This design was run with modified .lib files in place of the original ASAP7 PDK's. Gate delays, capacitances and power were changed (see the excerpt below), so these are not the results of the original ASAP7. The PDK's .lef, .gds and wire RC files are unchanged.

===== config.mk =====
export PLATFORM = asap7
export DESIGN_NAME = fifo_wr_arbiter
export DESIGN_NICKNAME = d
export VERILOG_FILES = /design/src/rtl/fifo_wr_arbiter.sv
export SDC_FILE = /design/constraint.sdc
export NUM_CORES = 1
export LEC_CHECK = 0
export BUFFER_PORTS_ARGS = -buffer_cell BUFx2_ASAP7_75t_R
export CORE_ASPECT_RATIO = 0.9
export CORE_MARGIN = 0.5
export CORE_UTILIZATION = 49
export CORNER = TC
export CTS_CLUSTER_SIZE = 30
export DETAILED_ROUTE_END_ITERATION = 12
export GPL_TIMING_DRIVEN = 0
export PLACE_DENSITY = 0.87
export SYNTH_ARGS = -nofsm -noshare
export SYNTH_HDL_FRONTEND = slang
export SYNTH_SLANG_ARGS = --single-unit
export TC_NLDM_LIB_FILES = /design/modified/asap7sc7p5t_AO_RVT_TT_nldm_211120.lib /design/modified/asap7sc7p5t_INVBUF_RVT_TT_nldm_220122.lib /design/modified/asap7sc7p5t_OA_RVT_TT_nldm_211120.lib /design/modified/asap7sc7p5t_SIMPLE_RVT_TT_nldm_211120.lib /design/modified/asap7sc7p5t_SEQ_RVT_TT_nldm_220123.lib

===== constraint.sdc =====
# times in ps, capacitances in fF
create_clock -name clk -period 370 [get_ports clk]
set_input_delay 74 -clock clk [delete_from_list [all_inputs] [get_ports clk]]
set_output_delay 74 -clock clk [all_outputs]
set_load 1 [all_outputs]

===== src/rtl/fifo_wr_arbiter.sv =====
// fifo_wr_arbiter: round-robin burst arbiter sharing one FIFO write port among NUM_REQ requesters.
// A burst starts only when the FIFO is not almost-full; individual beats stall on full.
module fifo_wr_arbiter #(
    parameter int NUM_REQ    = 4,
    parameter int DATA_WIDTH = 8,
    parameter int MAX_BURST  = 4
) (
    input  logic                            clk,
    input  logic                            rst,
    input  logic [NUM_REQ-1:0]              req_valid_i,
    input  logic [NUM_REQ*DATA_WIDTH-1:0]   req_data_i,
    input  logic [NUM_REQ-1:0]              req_last_i,
    output logic [NUM_REQ-1:0]              req_ready_o,
    input  logic                            fifo_full_i,
    input  logic                            fifo_a_full_i,
    output logic                            fifo_wr_en_o,
    output logic [DATA_WIDTH-1:0]           fifo_wr_data_o,
    output logic [NUM_REQ-1:0]              grant_o,
    output logic                            busy_o,
    output logic [$clog2(MAX_BURST+1)-1:0]  beat_cnt_o
);
    localparam int IW = $clog2(NUM_REQ);
    localparam int CW = $clog2(MAX_BURST+1);

    typedef enum logic {IDLE, BURST} state_t;

    state_t            state_q, state_d;
    logic [NUM_REQ-1:0] grant_q, grant_d;
    logic [IW-1:0]     rr_ptr_q, rr_ptr_d, winner;
    logic [CW-1:0]     beat_cnt_q, beat_cnt_d;
    logic              found, beat, last;

    assign busy_o       = state_q == BURST;
    assign grant_o      = grant_q;
    assign beat_cnt_o   = beat_cnt_q;
    assign req_ready_o  = (busy_o && !fifo_full_i) ? grant_q : '0;
    assign beat         = |(req_valid_i & req_ready_o);
    assign last         = |(req_last_i & grant_q);
    assign fifo_wr_en_o = beat;

    // First valid requester at or after rr_ptr, wrapping modulo NUM_REQ
    always_comb begin : search
        int j;
        found  = 1'b0;
        winner = '0;
        j      = 0;
        for (int i = 0; i < NUM_REQ; i++) begin
            j = int'(rr_ptr_q) + i;
            if (j >= NUM_REQ) j = j - NUM_REQ;
            if (!found && req_valid_i[IW'(j)]) begin
                found  = 1'b1;
                winner = IW'(j);
            end
        end
    end

    // grant_q is zero in IDLE, so the mux naturally yields 0 there
    always_comb begin : data_mux
        fifo_wr_data_o = '0;
        for (int k = 0; k < NUM_REQ; k++)
            if (grant_q[k]) fifo_wr_data_o = req_data_i[k*DATA_WIDTH +: DATA_WIDTH];
    end

    always_comb begin : next_state
        state_d    = state_q;
        grant_d    = grant_q;
        rr_ptr_d   = rr_ptr_q;
        beat_cnt_d = beat_cnt_q;
        if (state_q == IDLE) begin
            if (found && !fifo_a_full_i) begin
                state_d    = BURST;
                grant_d    = NUM_REQ'(1) << winner;
                rr_ptr_d   = (winner == IW'(NUM_REQ-1)) ? '0 : winner + 1'b1;
                beat_cnt_d = '0;
            end
        end else if (beat) begin
            if (last || beat_cnt_q == CW'(MAX_BURST-1)) begin
                state_d    = IDLE;
                grant_d    = '0;
                beat_cnt_d = '0;
            end else begin
                beat_cnt_d = beat_cnt_q + 1'b1;
            end
        end
    end

    always_ff @(posedge clk or posedge rst) begin
        if (rst) begin
            state_q    <= IDLE;
            grant_q    <= '0;
            rr_ptr_q   <= '0;
            beat_cnt_q <= '0;
        end else begin
            state_q    <= state_d;
            grant_q    <= grant_d;
            rr_ptr_q   <= rr_ptr_d;
            beat_cnt_q <= beat_cnt_d;
        end
    end
endmodule


===== asap7_excerpts/config.mk =====
# From asap7/config.mk (excerpt)
# A value set with ?= is a default, which the design's own settings replace.
export DONT_USE_CELLS          = *x1p*_ASAP7* *xp*_ASAP7*
export DONT_USE_CELLS          += SDF* ICG*
export IO_PLACER_H             ?= M4
export IO_PLACER_V             ?= M5
export PLACE_DENSITY ?= 0.60
export MIN_ROUTING_LAYER       ?= M2
export MIN_CLK_ROUTING_LAYER   ?= M4
export MAX_ROUTING_LAYER       ?= M7

===== asap7_excerpts/tech.lef =====
# From asap7/lef/asap7_tech_1x_201209.lef (excerpt)
LAYER M2
  TYPE ROUTING ;
  DIRECTION HORIZONTAL ;
  WIDTH 0.018 ;
  PITCH 0.045 0.036 ;
END M2
LAYER M3
  TYPE ROUTING ;
  DIRECTION VERTICAL ;
  PITCH 0.036 ;
  WIDTH 0.018 ;
END M3
LAYER M4
  TYPE ROUTING ;
  DIRECTION HORIZONTAL ;
  PITCH 0.048 ;
  WIDTH 0.024 ;
END M4
LAYER M5
  TYPE ROUTING ;
  DIRECTION VERTICAL ;
  PITCH 0.048 ;
  WIDTH 0.024 ;
END M5
LAYER M6
  TYPE ROUTING ;
  DIRECTION HORIZONTAL ;
  PITCH 0.064 ;
  WIDTH 0.032 ;
END M6
LAYER M7
  TYPE ROUTING ;
  DIRECTION VERTICAL ;
  PITCH 0.064 ;
  WIDTH 0.032 ;
  TYPE ROUTING ;
  DIRECTION VERTICAL ;
END M7
# From asap7/lef/asap7sc7p5t_28_R_1x_220121a.lef (excerpt)
SITE asap7sc7p5t
  CLASS CORE ;
  SIZE 0.054 BY 0.270 ;
END asap7sc7p5t

===== asap7_excerpts/setRC.tcl =====
# From asap7/setRC.tcl (excerpt)
# kohm/um and fF/um, for estimates until the routed wires are extracted.
set_layer_rc -layer M2 -resistance 4.62311E-02 -capacitance 1.84542E-01
set_layer_rc -layer M3 -resistance 3.63251E-02 -capacitance 1.53955E-01
set_layer_rc -layer M4 -resistance 2.03083E-02 -capacitance 1.89434E-01
set_layer_rc -layer M5 -resistance 1.93005E-02 -capacitance 1.71593E-01
set_layer_rc -layer M6 -resistance 1.18619E-02 -capacitance 1.76146E-01
set_layer_rc -layer M7 -resistance 1.25311E-02 -capacitance 1.47030E-01
set_wire_rc -signal -resistance 3.23151E-02 -capacitance 1.73323E-01
set_wire_rc -clock -resistance 5.13971E-02 -capacitance 1.44549E-01

===== asap7_excerpts/modified/cells.lib =====
/* modified .lib: these are not the original PDK's values */
/* An excerpt, not the whole library; the values are the modified ones that the flow read. Cells:
   for some kinds of gate, the type with the most total area after synthesis of run 1. Some cells of
   the worst setup path after layout of run 1 are included. Delay tables are given for some arcs of
   that path, cut to the rows and columns near its slews and loads. Of an arc's conditions, only
   those that set its delay on the path are kept. Further tables are examples, with their first few
   index points only. All files have the units and conditions of the first. Everything else is left
   out. */
/* /design/modified/asap7sc7p5t_AO_RVT_TT_nldm_211120.lib (modified) */
library (asap7sc7p5t_AO_RVT_TT_nldm_211120) {
  delay_model : table_lookup;
  capacitive_load_unit (1,ff);
  leakage_power_unit : "1pW";
  time_unit : "1ps";
  voltage_unit : "1V";
  nom_voltage : 0.7;
  lu_table_template (delay_template_7x7_x1) {
    variable_1 : input_net_transition;
    variable_2 : total_output_net_capacitance;
  }
  power_lut_template (power_template_7x7_x1) {
    variable_1 : input_transition_time;
    variable_2 : total_output_net_capacitance;
  }
  cell (AO21x1_ASAP7_75t_R) {
    area : 0.08748;
    pin (Y) {
      direction : output;
      function : "(A1 * A2) + (B)";
      timing () {
        related_pin : "B";
        timing_sense : positive_unate;
        timing_type : combinational;
        when : "(!A1 * A2)";
        cell_fall (delay_template_7x7_x1) {
          index_1 ("5, 10");
          index_2 ("0.72, 1.44");
          values ( \
            "21.0181, 24.0998", \
            "22.279, 25.361" \
          );
        }
      }
    }
    pin (A1) {
      direction : input;
      capacitance : 0.428139;
    }
    pin (A2) {
      direction : input;
      capacitance : 0.438915;
    }
    pin (B) {
      direction : input;
      capacitance : 0.439467;
    }
  }
  cell (AO221x1_ASAP7_75t_R) {
    area : 0.1458;
    leakage_power () {
      value : 66.1599;
    }
    pin (Y) {
      direction : output;
      function : "(A1 * A2) + (B1 * B2) + (C)";
      internal_power () {
        related_pin : "C";
        when : "(!A1 * !A2 * !B1 * !B2)";
        rise_power (power_template_7x7_x1) {
          index_1 ("5, 10");
          index_2 ("0.72, 1.44, 2.88");
          values ( \
            "0.124771, 0.129788, 0.134497", \
            "0.121773, 0.126575, 0.131616" \
          );
        }
      }
    }
    pin (A1) {
      direction : input;
      capacitance : 0.363371;
    }
    pin (A2) {
      direction : input;
      capacitance : 0.336957;
    }
    pin (B1) {
      direction : input;
      capacitance : 0.398734;
    }
    pin (B2) {
      direction : input;
      capacitance : 0.373415;
    }
    pin (C) {
      direction : input;
      capacitance : 0.370877;
    }
  }
}
/* /design/modified/asap7sc7p5t_INVBUF_RVT_TT_nldm_220122.lib (modified) */
library (asap7sc7p5t_INVBUF_RVT_TT_nldm_211120) {
  lu_table_template (delay_template_7x7_x1) {
    variable_1 : input_net_transition;
    variable_2 : total_output_net_capacitance;
  }
  cell (BUFx2_ASAP7_75t_R) {
    area : 0.0729;
    pin (Y) {
      direction : output;
      function : "A";
      timing () {
        related_pin : "A";
        timing_sense : positive_unate;
        timing_type : combinational;
        cell_fall (delay_template_7x7_x1) {
          index_1 ("5, 10, 20, 40");
          index_2 ("1.44, 2.88, 5.76");
          values ( \
            "12.9283, 15.0624, 18.7463", \
            "14.108, 16.2573, 19.9417", \
            "16.684, 18.7734, 22.4108", \
            "21.1899, 23.3951, 27.094" \
          );
        }
      }
    }
    pin (A) {
      direction : input;
      capacitance : 0.416738;
    }
  }
  cell (BUFx3_ASAP7_75t_R) {
    area : 0.08748;
    leakage_power () {
      value : 77.7617;
    }
    pin (Y) {
      direction : output;
      function : "A";
    }
    pin (A) {
      direction : input;
      capacitance : 0.49108;
    }
  }
  cell (INVx1_ASAP7_75t_R) {
    area : 0.04374;
    leakage_power () {
      value : 31.7185;
    }
    pin (Y) {
      direction : output;
      function : "!A";
      timing () {
        related_pin : "A";
        timing_sense : negative_unate;
        timing_type : combinational;
        cell_fall (delay_template_7x7_x1) {
          index_1 ("20, 40, 80");
          index_2 ("1.44, 2.88");
          values ( \
            "11.3682, 15.6414", \
            "15.1492, 20.8957", \
            "20.1602, 28.2171" \
          );
        }
      }
    }
    pin (A) {
      direction : input;
      capacitance : 0.477345;
    }
  }
}
/* /design/modified/asap7sc7p5t_OA_RVT_TT_nldm_211120.lib (modified) */
library (asap7sc7p5t_OA_RVT_TT_nldm_211120) {
  lu_table_template (delay_template_7x7_x1) {
    variable_1 : input_net_transition;
    variable_2 : total_output_net_capacitance;
  }
  cell (OA211x2_ASAP7_75t_R) {
    area : 0.11664;
    leakage_power () {
      value : 64.9629;
    }
    pin (Y) {
      direction : output;
      function : "(A1 * B * C) + (A2 * B * C)";
      timing () {
        related_pin : "B";
        timing_sense : positive_unate;
        timing_type : combinational;
        when : "(A1 * A2 * C)";
        cell_fall (delay_template_7x7_x1) {
          index_1 ("5, 10, 20");
          index_2 ("1.44, 2.88, 5.76");
          values ( \
            "28.072, 31.2793, 36.4218", \
            "29.4683, 32.7025, 37.8146", \
            "32.1086, 35.3272, 40.474" \
          );
        }
      }
    }
    pin (A1) {
      direction : input;
      capacitance : 0.346545;
    }
    pin (A2) {
      direction : input;
      capacitance : 0.367005;
    }
    pin (B) {
      direction : input;
      capacitance : 0.279607;
    }
    pin (C) {
      direction : input;
      capacitance : 0.287162;
    }
  }
}
/* /design/modified/asap7sc7p5t_SIMPLE_RVT_TT_nldm_211120.lib (modified) */
library (asap7sc7p5t_SIMPLE_RVT_TT_nldm_211120) {
  lu_table_template (delay_template_7x7_x1) {
    variable_1 : input_net_transition;
    variable_2 : total_output_net_capacitance;
  }
  power_lut_template (power_template_7x7_x1) {
    variable_1 : input_transition_time;
    variable_2 : total_output_net_capacitance;
  }
  cell (AND2x2_ASAP7_75t_R) {
    area : 0.08748;
    leakage_power () {
      value : 70.3994;
    }
    pin (Y) {
      direction : output;
      function : "(A * B)";
      timing () {
        related_pin : "A";
        timing_sense : positive_unate;
        timing_type : combinational;
        cell_rise (delay_template_7x7_x1) {
          index_1 ("5, 10, 20");
          index_2 ("1.44, 2.88, 5.76");
          values ( \
            "14.52, 17.1975, 21.8493", \
            "15.4251, 18.0945, 22.7643", \
            "17.1501, 19.8149, 24.4728" \
          );
        }
      }
      internal_power () {
        related_pin : "B";
        rise_power (power_template_7x7_x1) {
          index_1 ("5, 10, 20");
          index_2 ("1.44, 2.88");
          values ( \
            "0.238132, 0.248913", \
            "0.233532, 0.244195", \
            "0.225247, 0.231435" \
          );
        }
      }
    }
    pin (A) {
      direction : input;
      capacitance : 0.454326;
    }
    pin (B) {
      direction : input;
      capacitance : 0.494743;
    }
  }
  cell (NAND2x1_ASAP7_75t_R) {
    area : 0.08748;
    leakage_power () {
      value : 47.4425;
    }
    pin (Y) {
      direction : output;
      function : "(!A) + (!B)";
      timing () {
        related_pin : "A";
        timing_sense : negative_unate;
        timing_type : combinational;
        cell_rise (delay_template_7x7_x1) {
          index_1 ("5, 10");
          index_2 ("0.72, 1.44");
          values ( \
            "7.47151, 9.60574", \
            "8.7066, 10.9109" \
          );
        }
      }
    }
    pin (A) {
      direction : input;
      capacitance : 0.990183;
    }
    pin (B) {
      direction : input;
      capacitance : 0.990331;
    }
  }
  cell (NOR2x1_ASAP7_75t_R) {
    area : 0.08748;
    leakage_power () {
      value : 59.0852;
    }
    pin (Y) {
      direction : output;
      function : "(!A * !B)";
      timing () {
        related_pin : "A";
        timing_sense : negative_unate;
        timing_type : combinational;
        cell_rise (delay_template_7x7_x1) {
          index_1 ("5, 10");
          index_2 ("0.72, 1.44");
          values ( \
            "5.88756, 7.66735", \
            "6.84139, 8.63524" \
          );
        }
      }
    }
    pin (A) {
      direction : input;
      capacitance : 1.04141;
    }
    pin (B) {
      direction : input;
      capacitance : 1.05787;
    }
  }
  cell (OR3x1_ASAP7_75t_R) {
    area : 0.08748;
    leakage_power () {
      value : 42.4782;
    }
    pin (Y) {
      direction : output;
      function : "(A) + (B) + (C)";
      timing () {
        related_pin : "A";
        timing_sense : positive_unate;
        timing_type : combinational;
        cell_rise (delay_template_7x7_x1) {
          index_1 ("5, 10");
          index_2 ("0.72, 1.44");
          values ( \
            "12.7725, 15.7104", \
            "14.3812, 17.3135" \
          );
        }
      }
    }
    pin (A) {
      direction : input;
      capacitance : 0.437717;
    }
    pin (B) {
      direction : input;
      capacitance : 0.409266;
    }
    pin (C) {
      direction : input;
      capacitance : 0.409478;
    }
  }
  cell (TIEHIx1_ASAP7_75t_R) {
    area : 0.04374;
    leakage_power () {
      value : 0.640088;
    }
    pin (H) {
      direction : output;
      function : "1";
    }
  }
  cell (XNOR2x2_ASAP7_75t_R) {
    area : 0.16038;
    leakage_power () {
      value : 101.711;
    }
    pin (Y) {
      direction : output;
      function : "(A * B) + (!A * !B)";
      timing () {
        related_pin : "A";
        timing_sense : positive_unate;
        timing_type : combinational;
        when : "B";
        cell_rise (delay_template_7x7_x1) {
          index_1 ("5, 10, 20");
          index_2 ("1.44, 2.88, 5.76");
          values ( \
            "20.5566, 24.0258, 29.9835", \
            "21.6404, 25.1092, 31.0681", \
            "23.7508, 27.2081, 33.1448" \
          );
        }
      }
    }
    pin (A) {
      direction : input;
      capacitance : 0.943475;
    }
    pin (B) {
      direction : input;
      capacitance : 0.912138;
    }
  }
}
/* /design/modified/asap7sc7p5t_SEQ_RVT_TT_nldm_220123.lib (modified) */
library (asap7sc7p5t_SEQ_RVT_TT_nldm_220123) {
  lu_table_template (delay_template_7x7) {
    variable_1 : input_net_transition;
    variable_2 : total_output_net_capacitance;
  }
  power_lut_template (passive_power_template_7x1) {
    variable_1 : input_transition_time;
  }
  cell (DFFASRHQNx1_ASAP7_75t_R) {
    area : 0.37908;
    leakage_power () {
      value : 225.073;
    }
    pin (QN) {
      direction : output;
      function : "IQN";
      timing () {
        related_pin : "CLK";
        timing_sense : non_unate;
        timing_type : rising_edge;
        cell_rise (delay_template_7x7) {
          index_1 ("10, 20");
          index_2 ("1.44, 2.88, 5.76");
          values ( \
            "43.0647, 49.3805, 59.8204", \
            "45.5605, 51.8695, 62.3058" \
          );
        }
      }
    }
    pin (CLK) {
      direction : input;
      capacitance : 0.444383;
      internal_power () {
        when : "(!D * !RESETN * !SETN * !QN)";
        rise_power (passive_power_template_7x1) {
          index_1 ("5, 10");
          values ( \
            "0.483295, 0.478035" \
          );
        }
      }
    }
    pin (D) {
      direction : input;
      capacitance : 0.539212;
    }
    pin (RESETN) {
      direction : input;
      capacitance : 0.710198;
    }
    pin (SETN) {
      direction : input;
      capacitance : 1.03627;
    }
    ff (IQN,IQNN) {
      clear : "!SETN";
      clocked_on : "CLK";
      next_state : "!D";
      preset : "!RESETN";
    }
  }
}

# results with the modified .lib
Word level (Yosys, flattened, before mapping)
Index checks and enable logic that the tools add are counted.

Add/sub/neg operators: 9. Multipliers: 0. Div/mod/pow operators: 0. Order comparisons: 8. Equality and inequality tests: 4. Shift operators: 1. Mux-type cells: 42. Bitwise logic cells: 3. Reduce and logical (&&, ||, !) cells: 17.

Operators by type and width (number): two-way mux 8 bit (4); two-way mux 4 bit (5); two-way mux 2 bit (9); < comparator 2 x 4 -> 1 bit (second input constant) (4); two-way mux 1 bit (16); two-way mux 3 bit (4); >= comparator 3 bit (second input constant) (3); AND 4 bit (2); binary-select mux 1 bit (select 2 bit) (4); OR reduction 4 bit (2); subtractor 2 x 1 -> 2 bit (second input constant) (4); adder 2 x 2 -> 3 bit (second input constant) (2); logical AND 1 bit (5); zero test 1 bit (5); AND reduction 2 bit (2); << shifter 1 x 2 -> 4 bit (first input constant) (1); adder 2 x 1 -> 3 bit (second input constant) (1); adder 3 x 1 -> 3 bit (second input constant) (1); equality test 3 x 2 -> 1 bit (second input constant) (1); >= comparator 2 x 3 -> 1 bit (second input constant) (1); AND reduction 3 bit (1); adder 2 x 1 -> 2 bit (second input constant) (1); equality test 2 bit (second input constant) (1); inequality test 2 x 1 -> 1 bit (second input constant) (1); other kinds (4) (4).

Register bits: 10. Latch bits: 0. RAM bits: 0. ROM bits: 0. Input port bits: 44. Output and inout port bits: 21. Word-level logic and storage cells: 88. Memories: 0.

Longest topological paths before layout
Gate-level depths: netlist of run 1.

Depth after elaboration: 18. Mapped depth: 7. Gate-level depth less buffers: 6.

Worst setup path after synthesis of run 1
OpenSTA, ideal clock, no wires.

Path kind: flip-flop to output port. From: register grant_q[2], in the netlist grant_o[2]. To: output fifo_wr_data_o[0]. Arrival time: 163.3 ps. Data required time: 296.0 ps. Slack: 132.7 ps. Stages on the path, launching flop included: 6. Buffers on the path: 1. Cells stage by stage: DFFASRHQNx1 INVx1 BUFx2 AO221x1 OA211x2 AO21x1.

Word-level cells in the longest chain between the ends: 2.

RTL lines: from (decl) (RTL line 28) `logic [NUM_REQ-1:0] grant_q, grant_d;`; from (signal assigned) (RTL line 95) `grant_q <= grant_d;`; two-way mux 8 bit (2 in a row) (RTL line 61) `if (grant_q[k]) fifo_wr_data_o = req_data_i[k*DATA_WIDTH +: DATA_WIDTH];`; to (decl) (RTL line 17) `output logic [DATA_WIDTH-1:0] fifo_wr_data_o,`.

No other way between the ends.

Final worst setup path of run 1
Same ends and word-level chain as after synthesis.

Cells and area after synthesis of run 1, for the excerpt's cell types
Cells by type: DFFASRHQNx1 (number 10, total area 3.791 um2); AO221x1 (number 11, total area 1.604 um2); AND2x2 (number 14, total area 1.225 um2); AO21x1 (number 12, total area 1.050 um2); OA211x2 (number 9, total area 1.050 um2); INVx1 (number 18, total area 0.787 um2); BUFx3 (number 6, total area 0.525 um2); BUFx2 (number 6, total area 0.437 um2); NAND2x1 (number 2, total area 0.175 um2); NOR2x1 (number 2, total area 0.175 um2); OR3x1 (number 2, total area 0.175 um2); XNOR2x2 (number 1, total area 0.160 um2); TIEHIx1 (number 1, total area 0.044 um2); other types (12) (number 28, total area 3.149 um2); all cells (number 122, total area 14.347 um2).

Cell delays on the worst setup path of the routed design of run 1
Extracted parasitics: loads include the wires, and delays are computed at the effective capacitance, not at the whole load.

Path kind: flip-flop to output port. Launch clock arrival: 25.6 ps.

Arcs: DFFASRHQNx1 (pins CLK->QN, transitions rise->rise, input wire delay 0.0 ps, slew at the input 12.0 ps, load capacitance 4.40 fF, cell delay 55.2 ps, output arrival 80.8 ps); INVx1 (pins A->Y, transitions rise->fall, input wire delay 0.5 ps, slew at the input 40.0 ps, load capacitance 2.33 fF, cell delay 18.7 ps, output arrival 99.9 ps); BUFx2 (pins A->Y, transitions fall->fall, input wire delay 0.1 ps, slew at the input 21.6 ps, load capacitance 5.06 fF, cell delay 21.5 ps, output arrival 121.6 ps); AO221x1 (pins C->Y, transitions fall->fall, input wire delay 0.9 ps, slew at the input 16.3 ps, load capacitance 0.80 fF, cell delay 32.8 ps, output arrival 155.3 ps); OA211x2 (pins B->Y, transitions fall->fall, input wire delay 0.1 ps, slew at the input 12.7 ps, load capacitance 0.50 fF, cell delay 28.1 ps, output arrival 183.5 ps); AO21x1 (pins B->Y, transitions fall->fall, input wire delay 0.0 ps, slew at the input 9.8 ps, load capacitance 0.46 fF, cell delay 21.1 ps, output arrival 204.6 ps); BUFx2 (pins A->Y, transitions fall->fall, input wire delay 0.0 ps, slew at the input 8.2 ps, load capacitance 1.11 fF, cell delay 13.2 ps, output arrival 217.8 ps).

Arrival time: 217.9 ps. Data required time: 296.0 ps. Slack: 78.1 ps.

# results with the modified .lib
==> results of run 1 <==
==> per-stage QoR <==
step | setup WS [ps] | instances | instance area [um^2] | utilization
3_5_place_dp | 108 | 231 | 20.5 | 0.749
3_3_place_gp | 110 | 231 | 20.5 | 0.749
4_1_cts | 80.3 | 234 | 20.7 | 0.757
2_1_floorplan | 133 | 131 | 14.7 | -
5_1_grt | 68.6 | 234 | 20.7 | 0.757
6_report | 78.1 | 234 | 20.7 | 0.757
==> final timing paths <==
kind | endpoint | slack, ps | depth (start not counted)
min reg2reg | beat_cnt_o[2] | 41 | 1
max | fifo_wr_data_o[0] | 78 | 6
max reg2reg | grant_o[1] | 162 | 6
max in group asynchronous | beat_cnt_o[0] | 292 | 2
min | beat_cnt_o[2] | 41 | 1
min in group asynchronous | grant_o[0] | 65 | 2
==> layout by cell type (no fill, tap or decap), drive strengths merged <==
| master | count |
|---|---|
| OR2 | 1 |
| DFFASRHQN | 10 |
| AO21 | 12 |
| AND3 | 3 |
| AOI21 | 4 |
| AND2 | 14 |
| XNOR2 | 1 |
| OA211 | 9 |
| NAND2 | 2 |
| OR3 | 2 |
| INV | 20 |
| AO22 | 2 |
| AO32 | 6 |
| TIEHI | 10 |
| AO221 | 11 |
| BUF | 81 |
| OA22 | 1 |
| OA222 | 1 |
| OA21 | 3 |
| OAI21 | 2 |
| OR4 | 1 |
| NOR2 | 2 |
==> critical path: stages, from the launching register on <==
cell and delay, ps:
DFFASRHQNx1 55, INVx1 19, BUFx2 22, AO221x1 33
OA211x2 28, AO21x1 21, BUFx2 13
==> routing by layer <==
| layer | up-vias | wire length, um |
|---|---|---|
| M1 | 580 | - |
| M4 | 37 | 54 |
| M5 | 0 | 26 |
| M3 | 118 | 159 |
| M2 | 773 | 121 |
| M6 | 0 | 0 |
| M7 | - | 0 |
==> area by class of cell <==
cell class	instances	area share
well taps	36	0.0508
plain buffers	14	0.0606
clock buffers	3	0.0106
repair buffers	64	0.226
multi-input cells	77	0.404
flip-flops and latches	10	0.183
inverters	20	0.0437
tie cells	10	0.0212
==> cell families (layout without fill, tap and decap cells) <==
group | Yosys count | count (layout) | synth area share
compound gates | 51 | 51 | 0.418
buf+inv | 34 | 101 | 0.150
simple gates | 25 | 25 | 0.153
flops | 10 | 10 | 0.264
other cells | 1 | 10 | 0.00305
xor+xnor | 1 | 1 | 0.0112
==> where the power goes <==
part	switching, uW	internal [uW]	total [uW]
logic	76.6	193	270
clock network	9.68	14.5	24.2
registers	13.6	86.7	100
total	99.9	295	395
==> registers in the layout (all words and copies together) (netlist names) <==
register / flops
grant_o: 4
rr_ptr_q: 2
beat_cnt_o: 3
busy_o: 1
==> run summary, run 1 <==
outcome -> finished clean
die span in y -> 6.13 um
GPL Wtd Cong -> 0.525
Critical path origin -> grant_o[2]
RSZ-0062 raised after global routing -> no
GRT busiest layer -> M2
DR DRC count -> 0
Netlist cell types -> 25
Worst-Margin Slew -> 72.0 ps
GRT Total Usage -> 0.110
final WL -> 361 um
YS warnings -> 1
RR Startpoint -> grant_o[2]
drt pass-1 iters -> 4
post_cts resized -> 0
final-report max-slew violation count -> 0
worst hold slack -> 41.3 ps
Antenna Diode Count -> 0
Pwr Density -> 19100 nW/um^2
CTS Hold Buffers Added -> 0
IO Pins -> 65
Min Clock Period, post-route -> 292 ps
routing usage on M4 -> 0.0340
DR WL/cell -> 1.54 um
startpoint of the worst hold path -> beat_cnt_o[2]
Static Leak -> 0.00807 uW
Area growth syn-to-layout -> 44.1%
post-synth top area share -> 0.264
# Post-CTS Setup Buffers -> 0
fin crit share -> 0.789
cell count after synthesis -> 122
clk sinks -> 10
HP Class -> reg -> reg
ratio of cells with drive above 1 in the final layout -> 0.571
worst skew pair latency -> 26 ps
fraction of registers with async set/reset -> 1.00
kind of start point of the critical path -> flop
post-synthesis sequential area ratio -> 0.264
CP arrival -> 218 ps
Root Driver -> BUFx2
Synth Register Bits -> 10
crit path kind -> reg -> out
Die Area -> 41.1 um^2
Multi-input gate area -> 8.35 um^2
Clock Skews -> 1.64 ps
GRT M3 Usage -> 0.208
CP Capture Type -> output port
Clock Path Buffers -> 2
Max H-tree Level -> 1
most frequent cell after synthesis -> INVx1
top cells by area, synth -> DFFASRHQNx1 26%, AO221x1 11%, AND2x2 8.5%
TritonCTS clock tree -> built
Power Total -> 395 uW
worst rel slew slack -> 0.775
Vias -> 1508
max-cap check violation count -> 0
M2 global-route usage -> 0.266
TritonCTS buffer count -> 3
count of final setup violators -> 0
Main synth FF type -> DFFASRHQNx1
Rows -> 18
Critical Path RT -> 296 ps
routed vias/inst -> 6.44
Peak supply drop -> 10400 uV
Register Area -> 3.79 um^2
Starting Density -> 0.526
Iteration-0 DRC Markers -> 54
hpwl dp -> 306 um
Critical Path Fanout Max -> 10
largest net degree at the start of global routing -> 11
first-pass GRT wire length -> 572 um
setup tns final -> 0 ps
core area -> 27.3 um^2
Clock Pin Slew Worst Setup and Hold Paths -> 12 ps
maximum clock frequency -> 3430 MHz
Synth top cells by count -> 18 x INVx1, 14 x AND2x2, 12 x AO21x1
global-route congestion overflow total -> 0
fillers -> 168
Antenna Nets Post-Route -> 0
Syn Area/Cell -> 0.118 um^2
vias in the first global route -> 1380
final hold vios -> 0
top cell type by total area after synthesis -> DFFASRHQNx1
Port Buf Inserts -> 64
die width -> 6.70 um
Syn Std Cell Area -> 14.3 um^2
fin nets -> 244
(Power assumes the default switching activity.)
==> run 2, diff against run 1 <==
Settings changed: CORE_UTILIZATION 49 to 45, PLACE_DENSITY 0.87 to 0.81.
Clock period 370 ps to 270 ps, I/O delays scaled along.
# results with the modified .lib
==> run summary, run 2 (synthesized netlist as in run 1, its figures left out) <==
Iteration-0 DRC Markers -> 17 (was 54)
Die Area -> 44.2 um^2 (was 41.1 um^2)
Min Clock Period, post-route -> 258 ps
Root Driver -> BUFx2 (unchanged)
IO Pins -> 65 (unchanged)
Pwr Density -> 26300 nW/um^2 (was 19100 nW/um^2)
Critical Path Fanout Max -> 10 (unchanged)
kind of start point of the critical path -> flop (unchanged)
fin nets -> 245 (was 244)
Final Cell Area -> 20.9 um^2 (was 20.7 um^2)
sequence of cells on the critical path -> BUFx6f > INVx1 > BUFx2 > AO221x1 > OA211x2 > AO21x1 > BUFx2 (was INVx1 > BUFx2 > AO221x1 > OA211x2 > AO21x1 > BUFx2)
hpwl dp -> 310 um (was 306 um)
delay-heaviest family, CP -> compound AO/OA/AOI/OAI gates (unchanged)
RSZ-0062 raised after global routing -> no (unchanged)
most frequent CP cell -> BUFx2 (unchanged)
maximum clock frequency -> 3870 MHz
Antenna Nets Post-Route -> 0 (unchanged)
TritonCTS clock tree -> built (unchanged)
Clock Pin Slew Worst Setup and Hold Paths -> 13 ps (was 12 ps)
TritonCTS buffer count -> 3 (unchanged)
Worst path slowest cell -> DFFASRHQNx1 (unchanged)
drt pass-1 iters -> 4 (unchanged)
Clock power frac -> 0.066 (was 0.061)
worst skew pair latency -> 27 ps (was 26 ps)
DR WL/cell -> 1.54 um (about the same)
count of final setup violators -> 0 (unchanged)
Antenna Diode Count -> 0 (unchanged)
Power Total -> 548 uW (was 395 uW)
Clock Path Buffers -> 2 (unchanged)
Buf/Inv on CP -> 4 (was 3)
core area -> 30.2 um^2 (was 27.3 um^2)
max-cap check violation count -> 0 (unchanged)
Area growth syn-to-layout -> 45.5% (was 44.1%)
final WL -> 366 um (was 361 um)
fin crit share -> 0.956
outcome -> finished clean (unchanged)
Rows -> 19 (was 18)
ratio of cells with drive above 1 in the final layout -> 0.575 (was 0.571)
Static Leak -> 0.00817 uW (was 0.00807 uW)
commonest non-fill, non-tap cell in the layout -> BUFx2 (unchanged)
Critical Path RT -> 216 ps (was 296 ps)
Logic pwr share -> 0.688 (was 0.684)
max FFs per register -> 4 (unchanged)
Layout Utilization -> 0.691 (was 0.757)
global-route congestion overflow total -> 0 (unchanged)
Clock Skews -> 1.99 ps (was 1.64 ps)
vias in the first global route -> 1459 (was 1380)
Placed Area -> 20.5 um^2 (about the same)
Peak supply drop -> 12600 uV (was 10400 uV)
Worst-Margin Slew -> 70.5 ps (was 72.0 ps)
die width -> 6.95 um (was 6.70 um)
largest stage delay on the critical path -> 42 ps (was 55 ps)
Switching Power -> 140 uW (was 99.9 uW)
Max H-tree Level -> 1 (unchanged)
Starting Density -> 0.475 (was 0.526)
GPL Wtd Cong -> 0.507 (was 0.525)
final hold vios -> 0 (unchanged)
CP arrival -> 204 ps (was 218 ps)
die span in y -> 6.36 um (was 6.13 um)
post_cts resized -> 0 (unchanged)
crit path kind -> reg -> out (unchanged)
setup tns final -> 0 ps (unchanged)
final-report max-slew violation count -> 0 (unchanged)
Power Internal -> 409 uW (was 295 uW)
largest net degree at the start of global routing -> 11 (unchanged)
first-pass GRT wire length -> 623 um (was 572 um)
Port Buf Inserts -> 64 (unchanged)
CP Capture Type -> output port (unchanged)
sw frac -> 0.255 (was 0.253)
commonest cells after routing, fill and taps aside -> 73 x BUFx2, 18 x INVx1, 14 x AND2x2, 12 x AO21x1, 11 x AO221x1 (unchanged)
DR DRC count -> 0 (unchanged)
clk sinks -> 10 (unchanged)
Vias -> 1501 (was 1508)
Flop pwr share -> 0.246 (was 0.254)
worst rel slew slack -> 0.780 (was 0.775)
routed vias/inst -> 6.31 (was 6.44)
GRT Total Usage -> 0.108 (was 0.110)
HP Class -> reg -> reg (unchanged)
run 2: path summary, 6_finish.rpt:
path	start	endpoint	slack [ps]	cells past startpoint
max in group asynchronous	rst	grant_o[3]	213	2
max	grant_o[1]	fifo_wr_data_o[4]	12	7
min reg2reg	beat_cnt_o[2]	beat_cnt_o[2]	41	1
max reg2reg	grant_o[3]	grant_o[0]	69	6
min in group asynchronous	rst	beat_cnt_o[0]	43	2
min	beat_cnt_o[2]	beat_cnt_o[2]	41	1
run 2: final cells by class:
type / count / area (um^2)
Buffer: 14 / 1.25
Multi-Input combinational cell: 77 / 8.35
Fill cell: 195 / 9.32
Timing Repair Buffer: 65 / 4.75
Tap cell: 38 / 1.11
Sequential cell: 10 / 3.79
Clock inverter: 1 / 0.0583
Tie cell: 10 / 0.437
Clock buffer: 3 / 0.219
Inverter: 20 / 0.904
run 2: timing repair:
item | 4_1_cts | 5_1_grt
setup buffers | 1 | 0
endpoints found under the hold margin | 0 | 0
hold buffers | 0 | 0
setup endpoints to repair | 5 | 0
run 2: stage by stage:
stage               hold WS (ps)  setup WS [ps]  instances
floorplan                   39.2           52.7        131
global placement            41.0           29.4        233
detailed placement          42.0           27.7        233
CTS                         41.6           11.9        238
global route                43.2           4.83        238
finish                      41.3           11.8        238
run 2: routing by layer:
layer	global-route usage	up-vias	wire length, um
M4	0.0417	41	56
M2	0.231	729	116
M1	-	583	-
M5	0.0336	0	19
M3	0.221	148	173
M6	0	0	0
M7	0	-	0
run 2: power groups by stage:
stage,Sequential (uW),Clock [uW],Combinational [uW]
floorplan,135,0,267
global placement,138,0,367
detailed placement,139,0,371
CTS,135,36.1,378
global route,136,37.9,392
finish,135,35.9,377
==> run 3, diff against run 2 <==
Settings changed: ABC_CLOCK_PERIOD_IN_PS set to 270, CELL_PAD_IN_SITES_DETAIL_PLACEMENT set to 2, CELL_PAD_IN_SITES_GLOBAL_PLACEMENT set to 2, CORE_UTILIZATION 45 to 25, PLACE_DENSITY 0.81 to not set, PLACE_DENSITY_LB_ADDON set to 0.1.
# results with the modified .lib
==> run summary, run 3 (synthesized netlist as in run 1, its figures left out) <==
DR WL/cell -> 1.84 um (was 1.54 um)
Port Buf Inserts -> 64 (unchanged)
kind of start point of the critical path -> flop (unchanged)
Clock Skews -> 1.40 ps (was 1.99 ps)
final WL -> 461 um (was 366 um)
TritonCTS clock tree -> built (unchanged)
global-route congestion overflow total -> 0 (unchanged)
TritonCTS buffer count -> 3 (unchanged)
M4 WL post-DR -> 46 um (was 56 um)
fin nets -> 245 (unchanged)
commonest non-fill, non-tap cell in the layout -> BUFx2 (unchanged)
ratio of cells with drive above 1 in the final layout -> 0.573 (was 0.575)
IO Pins -> 65 (unchanged)
setup tns final -> 0 ps (unchanged)
Max H-tree Level -> 1 (unchanged)
drt pass-1 iters -> 3 (was 4)
Worst-Margin Slew -> 73.0 ps (was 70.5 ps)
hpwl dp -> 385 um (was 310 um)
RR Startpoint -> grant_o[3] (unchanged)
GPL Wtd Cong -> 0.516 (was 0.507)
CP arrival -> 204 ps (about the same)
worst hold slack -> 41.2 ps (was 41.3 ps)
count of final setup violators -> 0 (unchanged)
crit path kind -> reg -> out (unchanged)
Critical Path Fanout Max -> 10 (unchanged)
commonest cells after routing, fill and taps aside -> 73 x BUFx2, 18 x INVx1, 14 x AND2x2, 12 x AO21x1, 11 x AO221x1 (unchanged)
die span in y -> 8.19 um (was 6.36 um)
Area growth syn-to-layout -> 48.0% (was 45.5%)
final hold vios -> 0 (unchanged)
Min Clock Period, post-route -> 258 ps (about the same)
worst rel slew slack -> 0.772 (was 0.780)
Power Total -> 549 uW (was 548 uW)
M2 wire length -> 171 um (was 116 um)
routed wl M3 -> 219 um (was 173 um)
Static Leak -> 0.00813 uW (was 0.00817 uW)
HP Class -> reg -> reg (unchanged)
Critical path origin -> grant_o[1] (unchanged)
core area -> 55.7 um^2 (was 30.2 um^2)
outcome -> finished clean (unchanged)
fin crit share -> 0.955 (was 0.956)
Vias -> 1487 (was 1501)
GRT Total Usage -> 0.0791 (was 0.108)
Critical Path RT -> 216 ps (about the same)
DR DRC count -> 0 (unchanged)
CP Capture Type -> output port (unchanged)
Antenna Diode Count -> 0 (unchanged)
clk sinks -> 10 (unchanged)
first-pass GRT wire length -> 716 um (was 623 um)
Starting Density -> 0.257 (was 0.475)
startpoint of the worst hold path -> beat_cnt_o[2] (unchanged)
final-report max-slew violation count -> 0 (unchanged)
maximum clock frequency -> 3880 MHz (was 3870 MHz)
vias in the first global route -> 1547 (was 1459)
Root Driver -> BUFx2 (unchanged)
Clock Path Buffers -> 2 (unchanged)
Pwr Density -> 25900 nW/um^2 (was 26300 nW/um^2)
routed vias/inst -> 5.92 (was 6.31)
Clock Pin Slew Worst Setup and Hold Paths -> 12 ps (was 13 ps)
worst skew pair latency -> 26 ps (was 27 ps)
Iteration-0 DRC Markers -> 35 (was 17)
post_cts resized -> 0 (unchanged)
Rows -> 26 (was 19)
largest net degree at the start of global routing -> 11 (unchanged)
die width -> 8.99 um (was 6.95 um)
uppermost routed layer -> M5 (unchanged)
max FFs per register -> 4 (unchanged)
RSZ-0062 raised after global routing -> no (unchanged)
Peak supply drop -> 2960 uV (was 12600 uV)
Antenna Nets Post-Route -> 0 (unchanged)
max-cap check violation count -> 0 (unchanged)
Die Area -> 73.6 um^2 (was 44.2 um^2)
==> run 3: cell types whose count changed in the layout (fill, tap and decap cells not counted) <==
cell / previous run / this run
INVx2: 3 / 2
==> run 3: where the power goes <==
group          switching (uW)  internal (uW)
Clock                    13.5           19.9
Sequential               16.7            119
Combinational             112            269
==> run 3: what timing repair did <==
action	in CTS	in global routing
hold buffers	0	0
endpoints found under the setup margin	7	0
setup buffers	1	0
==> run 3: path summary, 6_finish.rpt <==
kind	endpoint	slack, ps	cells after the start
worst max-delay path	fifo_wr_data_o[5]	12	7
worst min-delay path	beat_cnt_o[2]	41	1
worst max register to register	grant_o[0]	61	6
worst min register to register	beat_cnt_o[2]	41	1
max in group asynchronous	beat_cnt_o[0]	211	2
min in group asynchronous	beat_cnt_o[1]	45	2
==> run 3: layer usage <==
| metal | vias up | track usage |
|---|---|---|
| M7 | - | 0 |
| M6 | 0 | 0 |
| M5 | 0 | 0.0284 |
| M4 | 31 | 0.0251 |
| M3 | 84 | 0.159 |
| M2 | 790 | 0.171 |
| M1 | 582 | - |
==> run 3: final cells by class <==
cell class | count | area [um^2]
flip-flops and latches | 10 | 3.79
tie cells | 10 | 0.437
plain buffers | 14 | 1.25
fillers | 397 | 34.5
multi-input cells | 77 | 8.35
well taps | 52 | 1.52
inverters | 20 | 0.904
repair buffers | 65 | 4.75
clock buffers | 3 | 0.219
==> run 3: critical path, stage by stage (launching register included) <==
cell         delay, ps
DFFASRHQNx1         41
BUFx6f              14
INVx1                8
BUFx2               20
AO221x1             31
OA211x2             28
AO21x1              21
BUFx2               13
==> run 3: per-stage QoR <==
step	cell area [um^2]	setup slack [ps]	std cells	utilization
detailed placement	20.9	18.3	247	0.375
global route	21.2	3.46	251	0.381
CTS	21.2	9.20	251	0.381
finish	21.2	12.1	251	0.381
floorplan	14.7	52.7	131	-
global placement	20.9	21.3	247	0.375
